===== config.mk =====
export PLATFORM = asap7
export DESIGN_NAME = mem_access_unit
export DESIGN_NICKNAME = d
export VERILOG_FILES = /design/src/rtl/mem_access_unit.sv
export SDC_FILE = /design/constraint.sdc
export NUM_CORES = 1
export LEC_CHECK = 0
export ABC_AREA = 0
export CAP_MARGIN = 20
export CORE_ASPECT_RATIO = 0.7
export CORE_MARGIN = 2
export CORE_UTILIZATION = 55
export CORNER = WC
export CTS_BUF_LIST = BUFx8_ASAP7_75t_R
export CTS_CLUSTER_SIZE = 25
export DETAILED_ROUTE_END_ITERATION = 10
export DONT_BUFFER_PORTS = 1
export GPL_TIMING_DRIVEN = 0
export PLACE_DENSITY_LB_ADDON = 0.08
export SYNTH_ARGS = -nofsm -noshare
export SYNTH_HDL_FRONTEND = slang
export SYNTH_SLANG_ARGS = --single-unit

===== constraint.sdc =====
# times in ps, capacitances in fF
create_clock -name i_clk -period 668 [get_ports i_clk]
set_input_delay 200.4 -clock i_clk [delete_from_list [all_inputs] [get_ports i_clk]]
set_output_delay 200.4 -clock i_clk [all_outputs]
set_load 5 [all_outputs]

===== src/rtl/mem_access_unit.sv =====
// Load/store unit between the EX/MEM stage and a synchronous single-port data RAM.
// Handles byte/half/word accesses, sign/zero extension and read-modify-write sub-word stores.
module mem_access_unit #(
    parameter int unsigned len        = 32,
    parameter int unsigned RAM_ADDR_W = 11
) (
    input  logic                  i_clk,
    input  logic                  i_rst,
    input  logic                  i_valid,
    input  logic                  i_mem_read,
    input  logic                  i_mem_write,
    input  logic [1:0]            i_size,
    input  logic                  i_unsigned,
    input  logic [len-1:0]        i_address,
    input  logic [len-1:0]        i_write_data,
    output logic                  o_stall,
    output logic                  o_done,
    output logic                  o_misaligned,
    output logic [len-1:0]        o_read_data,
    output logic [RAM_ADDR_W-1:0] o_ram_addr,
    output logic [len-1:0]        o_ram_din,
    output logic                  o_ram_we,
    output logic                  o_ram_en,
    input  logic [len-1:0]        i_ram_dout
);

    typedef enum logic [2:0] {IDLE, RD_WAIT, RMW_WAIT, WRITE, DONE} state_e;

    state_e                  state_q, state_d;
    logic [RAM_ADDR_W+1:0]   addr_q;
    logic [1:0]              size_q;
    logic                    uns_q;
    logic                    mis_q;
    logic [len-1:0]          wdata_q;
    logic [len-1:0]          merge_q;
    logic [len-1:0]          read_data_q;

    logic                    req_ok;
    logic                    in_mis;
    logic [4:0]              lane_sh;
    logic [len-1:0]          shifted;
    logic [len-1:0]          load_val;
    logic [len-1:0]          lane_mask;
    logic [len-1:0]          merged;
    logic                    unused_addr_hi;

    assign unused_addr_hi = ^i_address[len-1:RAM_ADDR_W+2];

    // Reset gates acceptance so no RAM strobe or stall escapes while i_rst is low.
    assign req_ok = i_rst && (state_q == IDLE) && i_valid && (i_mem_read ^ i_mem_write);
    assign in_mis = ((i_size == 2'b01) && i_address[0]) ||
                    (i_size[1] && (i_address[1:0] != 2'b00));

    // Lane datapath works from the registered request, never from live inputs.
    assign lane_sh = {addr_q[1:0], 3'b000};
    assign shifted = i_ram_dout >> lane_sh;

    always_comb begin
        load_val = i_ram_dout;
        unique case (size_q)
            2'b00:   load_val = {{(len-8){~uns_q & shifted[7]}}, shifted[7:0]};
            2'b01:   load_val = {{(len-16){~uns_q & shifted[15]}}, shifted[15:0]};
            default: load_val = i_ram_dout;
        endcase
    end

    always_comb begin
        if (size_q == 2'b00) begin
            lane_mask = {{(len-8){1'b0}}, 8'hFF} << lane_sh;
        end else begin
            lane_mask = {{(len-16){1'b0}}, 16'hFFFF} << lane_sh;
        end
        merged = (i_ram_dout & ~lane_mask) | ((wdata_q << lane_sh) & lane_mask);
    end

    always_ff @(posedge i_clk or negedge i_rst) begin
        if (!i_rst) begin
            state_q <= IDLE;
        end else begin
            state_q <= state_d;
        end
    end

    always_comb begin
        state_d = state_q;
        unique case (state_q)
            IDLE: begin
                if (req_ok) begin
                    if (in_mis) begin
                        state_d = DONE;
                    end else if (i_mem_read) begin
                        state_d = RD_WAIT;
                    end else if (i_size[1]) begin
                        state_d = DONE;
                    end else begin
                        state_d = RMW_WAIT;
                    end
                end
            end
            RD_WAIT:  state_d = DONE;
            RMW_WAIT: state_d = WRITE;
            WRITE:    state_d = DONE;
            DONE:     state_d = IDLE;
            default:  state_d = IDLE;
        endcase
    end

    always_comb begin
        o_stall      = 1'b0;
        o_done       = 1'b0;
        o_misaligned = 1'b0;
        o_ram_en     = 1'b0;
        o_ram_we     = 1'b0;
        o_ram_addr   = addr_q[RAM_ADDR_W+1:2];
        o_ram_din    = merge_q;
        unique case (state_q)
            IDLE: begin
                if (i_rst) begin
                    o_ram_addr = i_address[RAM_ADDR_W+1:2];
                    o_ram_din  = i_write_data;
                end
                if (req_ok) begin
                    o_stall = 1'b1;
                    if (!in_mis) begin
                        o_ram_en = 1'b1;
                        o_ram_we = i_mem_write && i_size[1];
                    end
                end
            end
            RD_WAIT, RMW_WAIT: o_stall = 1'b1;
            WRITE: begin
                o_stall  = 1'b1;
                o_ram_en = 1'b1;
                o_ram_we = 1'b1;
            end
            DONE: begin
                o_done       = 1'b1;
                o_misaligned = mis_q;
            end
            default: ;
        endcase
    end

    always_ff @(posedge i_clk or negedge i_rst) begin
        if (!i_rst) begin
            addr_q      <= '0;
            size_q      <= '0;
            uns_q       <= 1'b0;
            mis_q       <= 1'b0;
            wdata_q     <= '0;
            merge_q     <= '0;
            read_data_q <= '0;
        end else begin
            if (req_ok) begin
                addr_q  <= i_address[RAM_ADDR_W+1:0];
                size_q  <= i_size;
                uns_q   <= i_unsigned;
                mis_q   <= in_mis;
                wdata_q <= i_write_data;
            end
            if (state_q == RD_WAIT) begin
                read_data_q <= load_val;
            end
            if (state_q == RMW_WAIT) begin
                merge_q <= merged;
            end
        end
    end

    assign o_read_data = read_data_q;

endmodule


==> metrics.yaml, run 1 <==
period_minus_slack_ps: 714
clockBufferDepth: 2
fp.dieArea_sq_um: 306
yosysWarnings: 1
p_sw_share_pct: 46.4
violations: "negative setup slack"
tightest_slew_ps: 215
ys_seq_area_share_pct: 41.2
whs_ps: 81.8
avgSynthCellArea_sq_um: 0.134
fillCellCount: 990
m4_length_um: 570
clk_pin_slew_worst_paths_ps: 30
io_buffers: 0
clock_latency_ps: 81
path_buf_inv: 1
rsz0062_at_grt: "yes"
syn-cell-area_sq_um: 99.4
slew_headroom_pct: 32.9
grt_usage_pct: 10.8
crit_type: "primary input to primary output"
hold_viol: 0
fin_util_pct: 62.7
initialDrtViolationCount: 287
cts-root-buf: "BUFx8"
drive_gt1_share_pct: 32.1
synth.distinct_cells: 38
nets: 970
pwr-share-clk_pct: 8.8
worst-path-stages: 4
cp_cell_sequence: "AND4x2 > BUFx3 > NOR2x1 > AO21x2"
p_seq_share_pct: 29.1
post-route-period-util_pct: 107
cp_max_fo: 110
synth_seq_cells: 108
critPathTopFamily: "simple AND/OR/NAND/NOR gates"
cts_tree: "built"
critPathArrivalTime_ps: 514
p_switching_uw: 508
power_density_nw_per_um2: 9880
die_x_um: 20.1
vias: 7983
antennaDiodeCount: 0
worstSetupStartpointType: "primary input"
hold_path_depth: 1
outcome: "finished with violations"
cpPeakStageDelay_ps: 97
max_cap_violations: 0
finClkSkew_ps: 5.96
yosysTopAreaCellShare_pct: 41.2
cts_made_buffers: 9
wirelength_m2_um: 956
dr_wl_m3_um: 1140
initial_core_util_pct: 56.2
wl_per_cell_um: 3.01
overflow: 0
htreeDepth: 3
hpwl_um: 2220
fin_setup_tns_ps: -1700
setup-violations-final: 46
synth-main-ff-cell: "DFFASRHQNx1"
num_rows: 41
internal_power_uw: 587
routed_wl_um: 2860
pin_count: 184
synthTopCellsByArea: "DFFASRHQNx1 (41%), AO21x1 (9.9%), NOR2x1 (6.3%)"
crit_required_ps: 468
r2r_cells: 6
finalWorstSetupSlack_ps: -46.4
leakage_uw: 1.06
postCtsHoldBufs: 0
routabilityCongestion: 0.610
cts_sinks: 108
drcViolationCount: 0
min_path_type: "flip-flop to flip-flop"
crit_slowest_cell: "AND4x2"
fmax_mhz: 1400
syn2layout_area_growth_pct: 11.6
grt_pass1_vias: 6957
critPathCaptureType: "primary output"
post-synth-top-area-cell: "DFFASRHQNx1"
total_power_uw: 1100
die_h_um: 15.2
async_reset_ff_share_pct: 100
grt_max_degree: 110
coreArea_sq_um: 177
detail_route.vias_per_cell: 8.39
grt_pass1_wl_um: 4070
combPwrFrac_pct: 62.2
report.final.slew_viol_count: 0
syn_inst: 739
drt_pass1_iterations: 4
vdd_ir_drop_max_v: 0.00447
drtAntennaViolNets: 0
-- sequential cells by signal, indices dropped and copies added (netlist names) --
register,count
size_q,2
merge_q,32
mis_q,1
wdata_q,24
uns_q,1
o_read_data,32
addr_q,13
state_q,3
-- final timing paths --
kind                       startpoint               to  slack (ps)
setup / recovery                i_rst    o_ram_din[18]         -46
min in group asynchronous       i_rst  o_read_data[11]          87
hold reg to reg                 mis_q            mis_q          82
max in group asynchronous       i_rst        addr_q[9]         508
hold / removal                  mis_q            mis_q          82
setup reg to reg           state_q[0]  o_read_data[22]         181
-- through the flow --
step | setup slack (ps) | instances | cell area, sq um
detailed placement | -53.4 | 928 | 106
global placement | -47.7 | 928 | 106
global route | -6.39 | 951 | 111
CTS | -6.36 | 948 | 110
floorplan | 6.82 | 846 | 104
finish | -46.4 | 951 | 111
-- cell type report --
| cell class | instances | area, sq um | share of cell area (%) |
|---|---|---|---|
| Timing Repair Buffer | 10 | 0.787 | 0.710 |
| Inverter | 90 | 3.97 | 3.58 |
| Tap cell | 82 | 2.39 | 2.16 |
| Clock buffer | 11 | 1.92 | 1.74 |
| Sequential cell | 108 | 40.9 | 36.9 |
| Multi-Input combinational cell | 468 | 49.3 | 44.4 |
| Clock inverter | 3 | 0.277 | 0.250 |
| Buffer | 71 | 6.65 | 5.99 |
| Tie cell | 108 | 4.72 | 4.26 |
-- cells in the mapped netlist, types with 8 or more instances --
| cell | count |
|---|---|
| INVx1 | 88 |
| AND3x1 | 11 |
| NOR2x1 | 72 |
| DFFASRHQNx1 | 108 |
| AOI21x1 | 25 |
| NAND2x1 | 49 |
| AO222x2 | 8 |
| AO22x1 | 16 |
| OA21x2 | 15 |
| BUFx3 | 17 |
| AO21x1 | 113 |
| BUFx2 | 49 |
| AO21x2 | 17 |
| AND2x2 | 38 |
| AO32x1 | 17 |
| OA211x2 | 35 |
| OA31x2 | 9 |
-- per-layer routing --
metal / share of wire (%) / track usage, % / up-vias
M3: 40 / 18.1 / 903
M6: 0.10 / 0 / 0
M7: 0 / 0 / -
M5: 6.8 / 4.47 / 2
M4: 20 / 6.10 / 139
M2: 33 / 24.9 / 4269
M1: - / - / 2670
-- placed cells by master, fill, tap and decap left out, types with 4 or more instances in the layout --
| cell | n |
|---|---|
| AND2x2 | 37 |
| AND3x1 | 10 |
| AO21x1 | 73 |
| AO21x2 | 57 |
| AO222x2 | 8 |
| AO22x1 | 16 |
| AO32x1 | 17 |
| AOI21x1 | 25 |
| AOI22x1 | 7 |
| BUFx2 | 46 |
| BUFx3 | 19 |
| BUFx6f | 10 |
| BUFx8 | 11 |
| DFFASRHQNx1 | 108 |
| INVx1 | 88 |
| NAND2x1 | 49 |
| NOR2x1 | 72 |
| OA211x2 | 35 |
| OA21x2 | 15 |
| OA222x2 | 7 |
| OA31x2 | 9 |
| OAI21x1 | 7 |
| OR3x1 | 4 |
| TIEHIx1 | 108 |
-- power by group through the flow --
stage	logic (uW)	clock network [uW]	registers (uW)
CTS	663	96.4	317
global route	707	102	322
floorplan	570	0	309
detailed placement	644	0	320
global placement	638	0	319
finish	681	96.0	318
-- repair_timing --
action / in CTS / in global routing
setup buffers: 6 / 0
resized for setup: 56 / 17
gates cloned: 0 / 5
pin swaps: 3 / 16
setup endpoints to repair: 45 / 46
-- worst register-to-register path, stage by stage, from the launching register on --
cell and delay, ps:
DFFASRHQNx1 133, INVx1 46, AND3x2 73, AND3x1 71, BUFx2 62, AO32x1 45
BUFx3 26
-- cells by family after synthesis --
family | count (synthesis) | share of synthesized area (%)
compound gates | 284 | 32.3
xor+xnor | 1 | 0.161
buf+inv | 163 | 10.1
flops | 108 | 41.2
other cells | 1 | 0.0440
simple gates | 182 | 16.2
Power figures use the tool's default switching activity.
==> run 2, diff against run 1 <==
==> constraint.sdc (replaced) <==
# times in ps, capacitances in fF
create_clock -name i_clk -period 668 [get_ports i_clk]
set_input_delay 66.8 -clock i_clk [delete_from_list [all_inputs] [get_ports i_clk]]
set_output_delay 66.8 -clock i_clk [all_outputs]
set_load 5 [all_outputs]
==> run 2 against run 1 <==
The flow now finishes without violations; hold slack lost 79 ps; flip-flop and latch count is the same; register-to-register slack gained 16 ps; count of clock-buffer cells in the layout is the same; routed wire length shrank 0.94%.
==> metrics.yaml, run 2 (synthesized netlist as in run 1, its figures left out) <==
outcome: "finished, final reports clean"
htreeDepth: 3  # unchanged
tightest_slew_ps: 202  # -12.6 ps
routed_wl_um: 2830  # -0.94%
startpoint: "state_q[1]"
grt_pass1_wl_um: 4100  # +0.74%
wl_per_cell_um: 2.93  # -2.5%
m2_usage_pct: 25.0  # +0.063 points
detail_route.vias_per_cell: 8.30  # -1.1%
drcViolationCount: 0  # unchanged
m3_usage_pct: 18.4  # +0.30 points
endpoint: "o_ram_din[5]"
grt_use_m4_pct: 6.19  # +0.088 points
pin_count: 184  # unchanged
grt_max_degree: 109  # -0.91%
syn2layout_area_growth_pct: 11.6  # about the same
total_power_uw: 1070  # -2.5%
nets: 985  # +1.5%
most-common-layout-cells: "AO21x1 (113), DFFASRHQNx1 (108), TIEHIx1 (108)"
io_buffers: 0  # unchanged
rsz0062_at_grt: "no"
critPathArrivalTime_ps: 507  # -7 ps
worstSetupStartpointType: "flip-flop"
final_cell_area_sq_um: 111  # about the same
grt_usage_pct: 10.8  # +0.079 points
fillCellCount: 992  # +0.20%
routabilityCongestion: 0.610  # unchanged
min_path_type: "primary input to flip-flop"
placedCellCount: 928  # unchanged
cts-root-buf: "BUFx8"
drt_pass1_iterations: 4  # unchanged
post_dp_cell_area_sq_um: 106  # unchanged
vdd_ir_drop_max_v: 0.00449  # +0.43%
drtAntennaViolNets: 0  # unchanged
r2r_end: "o_read_data[23]"
cts_made_buffers: 9  # unchanged
r2r-start: "state_q[0]"
clockBufferDepth: 2  # unchanged
power_density_nw_per_um2: 9640  # -2.4%
drive_gt1_share_pct: 28.5  # -3.6 points
fmax_mhz: 1740  # +25%
cts_setup_buffers: 0  # -6
max_cap_violations: 0  # unchanged
leakage_uw: 1.04  # -2.3%
critPathCaptureType: "primary output"
fp.dieArea_sq_um: 306  # unchanged
coreArea_sq_um: 177  # unchanged
clk_pin_slew_worst_paths_ps: 29  # about the same
final_common_cell: "AO21x1"
period_minus_slack_ps: 573  # -141 ps
die_h_um: 15.2  # unchanged
r2r_cells: 6  # unchanged
num_rows: 41  # unchanged
vias: 8020  # +0.46%
cts_sinks: 108  # unchanged
initial_core_util_pct: 56.2  # unchanged
finClkSkew_ps: 5.71  # -0.247 ps
postCtsHoldBufs: 22  # +22
report.final.slew_viol_count: 0  # unchanged
hold_viol: 0  # unchanged
slew_headroom_pct: 36.8  # +3.9 points
grt_pass1_vias: 6998  # +0.59%
fin_setup_tns_ps: 0  # +1700 ps
cp_max_fo: 10  # -91%
rrSetupSlack_ps: 196  # +16 ps
grt-busiest-layer: "M2"
antennaDiodeCount: 0  # unchanged
post-route-period-util_pct: 85.8  # -21 points
hpwl_um: 2220  # unchanged
initialDrtViolationCount: 238  # -17%
setup-violations-final: 0  # -100%
overflow: 0  # unchanged
cts_tree: "built"
crit_required_ps: 601  # +134 ps
die_x_um: 20.1  # unchanged
crit_type: "flip-flop to primary output"
clock_latency_ps: 81  # about the same
finalNonFillerCells: 966  # +1.6%
whs_ps: 2.98  # -78.8 ps
==> run 2: cell count changes in the layout (fill, tap and decap cells not counted), sizes merged <==
cell / before / now
BUF: 92 / 108
AND4: 3 / 2
==> run 2: final cells by class <==
type | instances | area, sq um | share of cell area, %
multi-input cells | 467 | 48.4 | 43.6
flip-flops and latches | 108 | 40.9 | 36.9
plain buffers | 73 | 6.05 | 5.46
tie cells | 108 | 4.72 | 4.26
inverters | 90 | 3.97 | 3.58
well taps | 82 | 2.39 | 2.16
repair buffers | 24 | 2.22 | 2.00
clock buffers | 11 | 1.92 | 1.74
clock inverters | 3 | 0.277 | 0.250
==> run 2: routing by layer <==
| metal | wire [um] | up-vias |
|---|---|---|
| M5 | 195 | 0 |
| M4 | 547 | 135 |
| M2 | 951 | 4329 |
| M7 | 0 | - |
| M1 | - | 2697 |
| M6 | 0 | 0 |
| M3 | 1140 | 859 |
==> run 2: where the power goes <==
group	leakage, uW	switching, uW	internal, uW
Combinational	0.734	396	258
Sequential	0.263	59.0	258
Clock	0.0409	50.4	45.7
==> run 2: critical path, stage by stage (launching register included) <==
cell and delay (ps):
DFFASRHQNx1 122, AND4x1 57, BUFx3 36, BUFx2 63, BUFx2 69, AO21x1 75
==> run 2: worst min-delay path by stage <==
stage	start	end	slack [ps]	cells past startpoint
3_3_place_gp	i_rst	o_read_data[11]	43	0
3_5_place_dp	i_rst	o_read_data[11]	43	0
6_report	i_valid	wdata_q[8]	3	2
2_1_floorplan	i_rst	addr_q[0]	39	0
4_1_cts	i_valid	wdata_q[8]	2	2
5_1_grt	i_valid	wdata_q[8]	1	2
==> run 2: per-stage QoR <==
stage | utilization (%) | setup slack, ps
floorplan | - | 224
global placement | 60.2 | 192
detailed placement | 60.2 | 188
CTS | 62.4 | 95.3
global route | 62.6 | 77.5
finish | 62.6 | 94.6
==> run 3, diff against run 2 <==
--- a/config.mk
+++ b/config.mk
@@ -9,7 +9,7 @@
 export CAP_MARGIN = 20
 export CORE_ASPECT_RATIO = 0.7
 export CORE_MARGIN = 2
-export CORE_UTILIZATION = 55
+export CORE_UTILIZATION = 65
 export CORNER = WC
 export CTS_BUF_LIST = BUFx8_ASAP7_75t_R
 export CTS_CLUSTER_SIZE = 25
==> run 3 against run 2 <==
Global-route usage rose by 1.1 points; register-to-register slack barely moved; hold slack improved by 0.18 ps; maximum frequency rose by 0.63%; die area fell by 12%; sequential share of layout area rose by 0.30 points; setup slack improved by 3.6 ps; critical endpoint is now o_ram_din[10].
==> metrics.yaml, run 3 (synthesized netlist as in run 1, its figures left out) <==
outcome: "finished, final reports clean"
cts_sinks: 108  # unchanged
syn2layout_area_growth_pct: 10.7
rsz0062_at_grt: "no"
max_cap_violations: 0  # unchanged
finClkSkew_ps: 6.75  # +1.04 ps
overflow: 0  # unchanged
fin_setup_tns_ps: 0  # unchanged
min_path_type: "primary input to flip-flop"
initialDrtViolationCount: 242  # +1.7%
drt_pass1_iterations: 4  # unchanged
cts_made_buffers: 9  # unchanged
antennaDiodeCount: 0  # unchanged
hold_path_depth: 2  # unchanged
clk_pin_slew_worst_paths_ps: 28  # about the same
period_minus_slack_ps: 570  # -3.57 ps
cpPeakStageDelay_ps: 120  # -2 ps
power_density_nw_per_um2: 9620  # -0.21%
cp_max_fo: 10  # unchanged
m2_usage_pct: 27.5  # +2.5 points
fp.dieArea_sq_um: 269  # -12%
grt_max_degree: 109  # unchanged
routabilityCongestion: 0.593  # -2.8%
crit_required_ps: 601  # about the same
die_h_um: 14.3  # -5.9%
r2r_cells: 6  # unchanged
clock_latency_ps: 82  # about the same
whs_ps: 3.17  # +0.184 ps
leakage_uw: 1.02  # -1.5%
initial_core_util_pct: 67.7  # +12 points
detail_route.vias_per_cell: 8.23  # -0.89%
tightest_slew_ps: 231  # +29.3 ps
cp_cell_sequence: "AND4x1 > BUFx3 > BUFx2 > BUFx2 > AO21x1"
cts_setup_buffers: 0  # unchanged
report.final.slew_viol_count: 0  # unchanged
grt-busiest-layer: "M2"
crit_slowest_cell: "DFFASRHQNx1"
routed_wl_um: 2720  # -4.1%
cts_tree: "built"
worstSetupStartpointType: "flip-flop"
vdd_ir_drop_max_v: 0.00339  # -25%
num_rows: 37  # -9.8%
pin_count: 184  # unchanged
hold_viol: 0  # unchanged
final_common_cell: "AO21x1"
fmax_mhz: 1750  # +0.63%
io_buffers: 0  # unchanged
post-route-period-util_pct: 85.3  # -0.53 points
vias: 7883  # -1.7%
grt_pass1_vias: 6865  # -1.9%
grt_use_m4_pct: 7.38  # +1.2 points
htreeDepth: 3  # unchanged
wirelength_m2_um: 823  # -13%
hpwl_um: 2140  # -3.9%
fillCellCount: 754  # -24%
m3_usage_pct: 19.6  # +1.2 points
path_common_cell: "BUFx2"
most-common-layout-cells: "AO21x1 (113), DFFASRHQNx1 (108), TIEHIx1 (108)"
grt_usage_pct: 11.9  # +1.1 points
die_x_um: 18.8  # -6.4%
critPathCaptureType: "primary output"
crit_type: "flip-flop to primary output"
wl_per_cell_um: 2.84  # -3.3%
clockBufferDepth: 2  # unchanged
critPathArrivalTime_ps: 503  # -4 ps
m4_length_um: 603  # +10%
setup-violations-final: 0  # unchanged
cts-root-buf: "BUFx8"
nets: 984  # -0.10%
drive_gt1_share_pct: 28.4  # -0.11 points
drcViolationCount: 0  # unchanged
dr_wl_m3_um: 1100  # -3.4%
postCtsHoldBufs: 22  # unchanged
coreArea_sq_um: 147  # -17%
grt_pass1_wl_um: 3990  # -2.6%
drtAntennaViolNets: 0  # unchanged
slew_headroom_pct: 27.7  # -9.1 points
[run 3: changes by cell type in the layout (fill, tap and decap cells not counted), sizes merged]
cell / change
BUF: -3
INV: +3
[run 3: through the flow]
step / std cells / worst slack, ps / power [uW] / instance area (sq um) / utilization, %
floorplan: 846 / 224 / 880 / 104 / -
global placement: 920 / 194 / 951 / 106 / 72.4
detailed placement: 920 / 192 / 961 / 106 / 72.4
CTS: 957 / 99.1 / 1050 / 110 / 74.9
global route: 958 / 84.9 / 1090 / 110 / 74.9
finish: 958 / 98.2 / 1060 / 110 / 74.9
[run 3: area by class of cell]
type                    instances  area (sq um)  area share [%]
clock inverters                 6         0.394           0.358
multi-input cells             467          48.4            44.0
well taps                      74          2.16            1.96
inverters                      90          3.97            3.61
clock buffers                   9          1.57            1.43
repair buffers                 23          1.78            1.62
plain buffers                  73          6.05            5.50
tie cells                     108          4.72            4.30
flip-flops and latches        108          40.9            37.2
[run 3: power by group]
part           leakage, uW  switching (uW)  total [uW]  internal, uW
Sequential           0.263            58.1         317           258
Combinational        0.724             395         653           257
Clock               0.0350            49.5        87.8          38.3
[run 3: metal layers]
layer,up-vias,share of wire [%]
M4,141,22
M5,4,6.9
M2,4126,30
M3,916,41
M7,-,0
M6,0,0
M1,2696,-
[run 3: worst paths after layout]
kind	start	endpoint	slack, ps
hold reg to reg	mis_q	mis_q	83
max in group asynchronous	i_rst	o_read_data[12]	554
setup / recovery	state_q[1]	o_ram_din[10]	98
hold / removal	i_valid	wdata_q[8]	3
setup reg to reg	state_q[0]	o_read_data[22]	195
min in group asynchronous	i_rst	addr_q[9]	36
[run 3: worst max-delay path: cells and delay by family, from the launching register on]
| family | cells | cell delay, ps |
|---|---|---|
| compound gates | 1 | 74 |
| buf+inv | 3 | 167 |
| flops | 1 | 120 |
| simple gates | 1 | 57 |
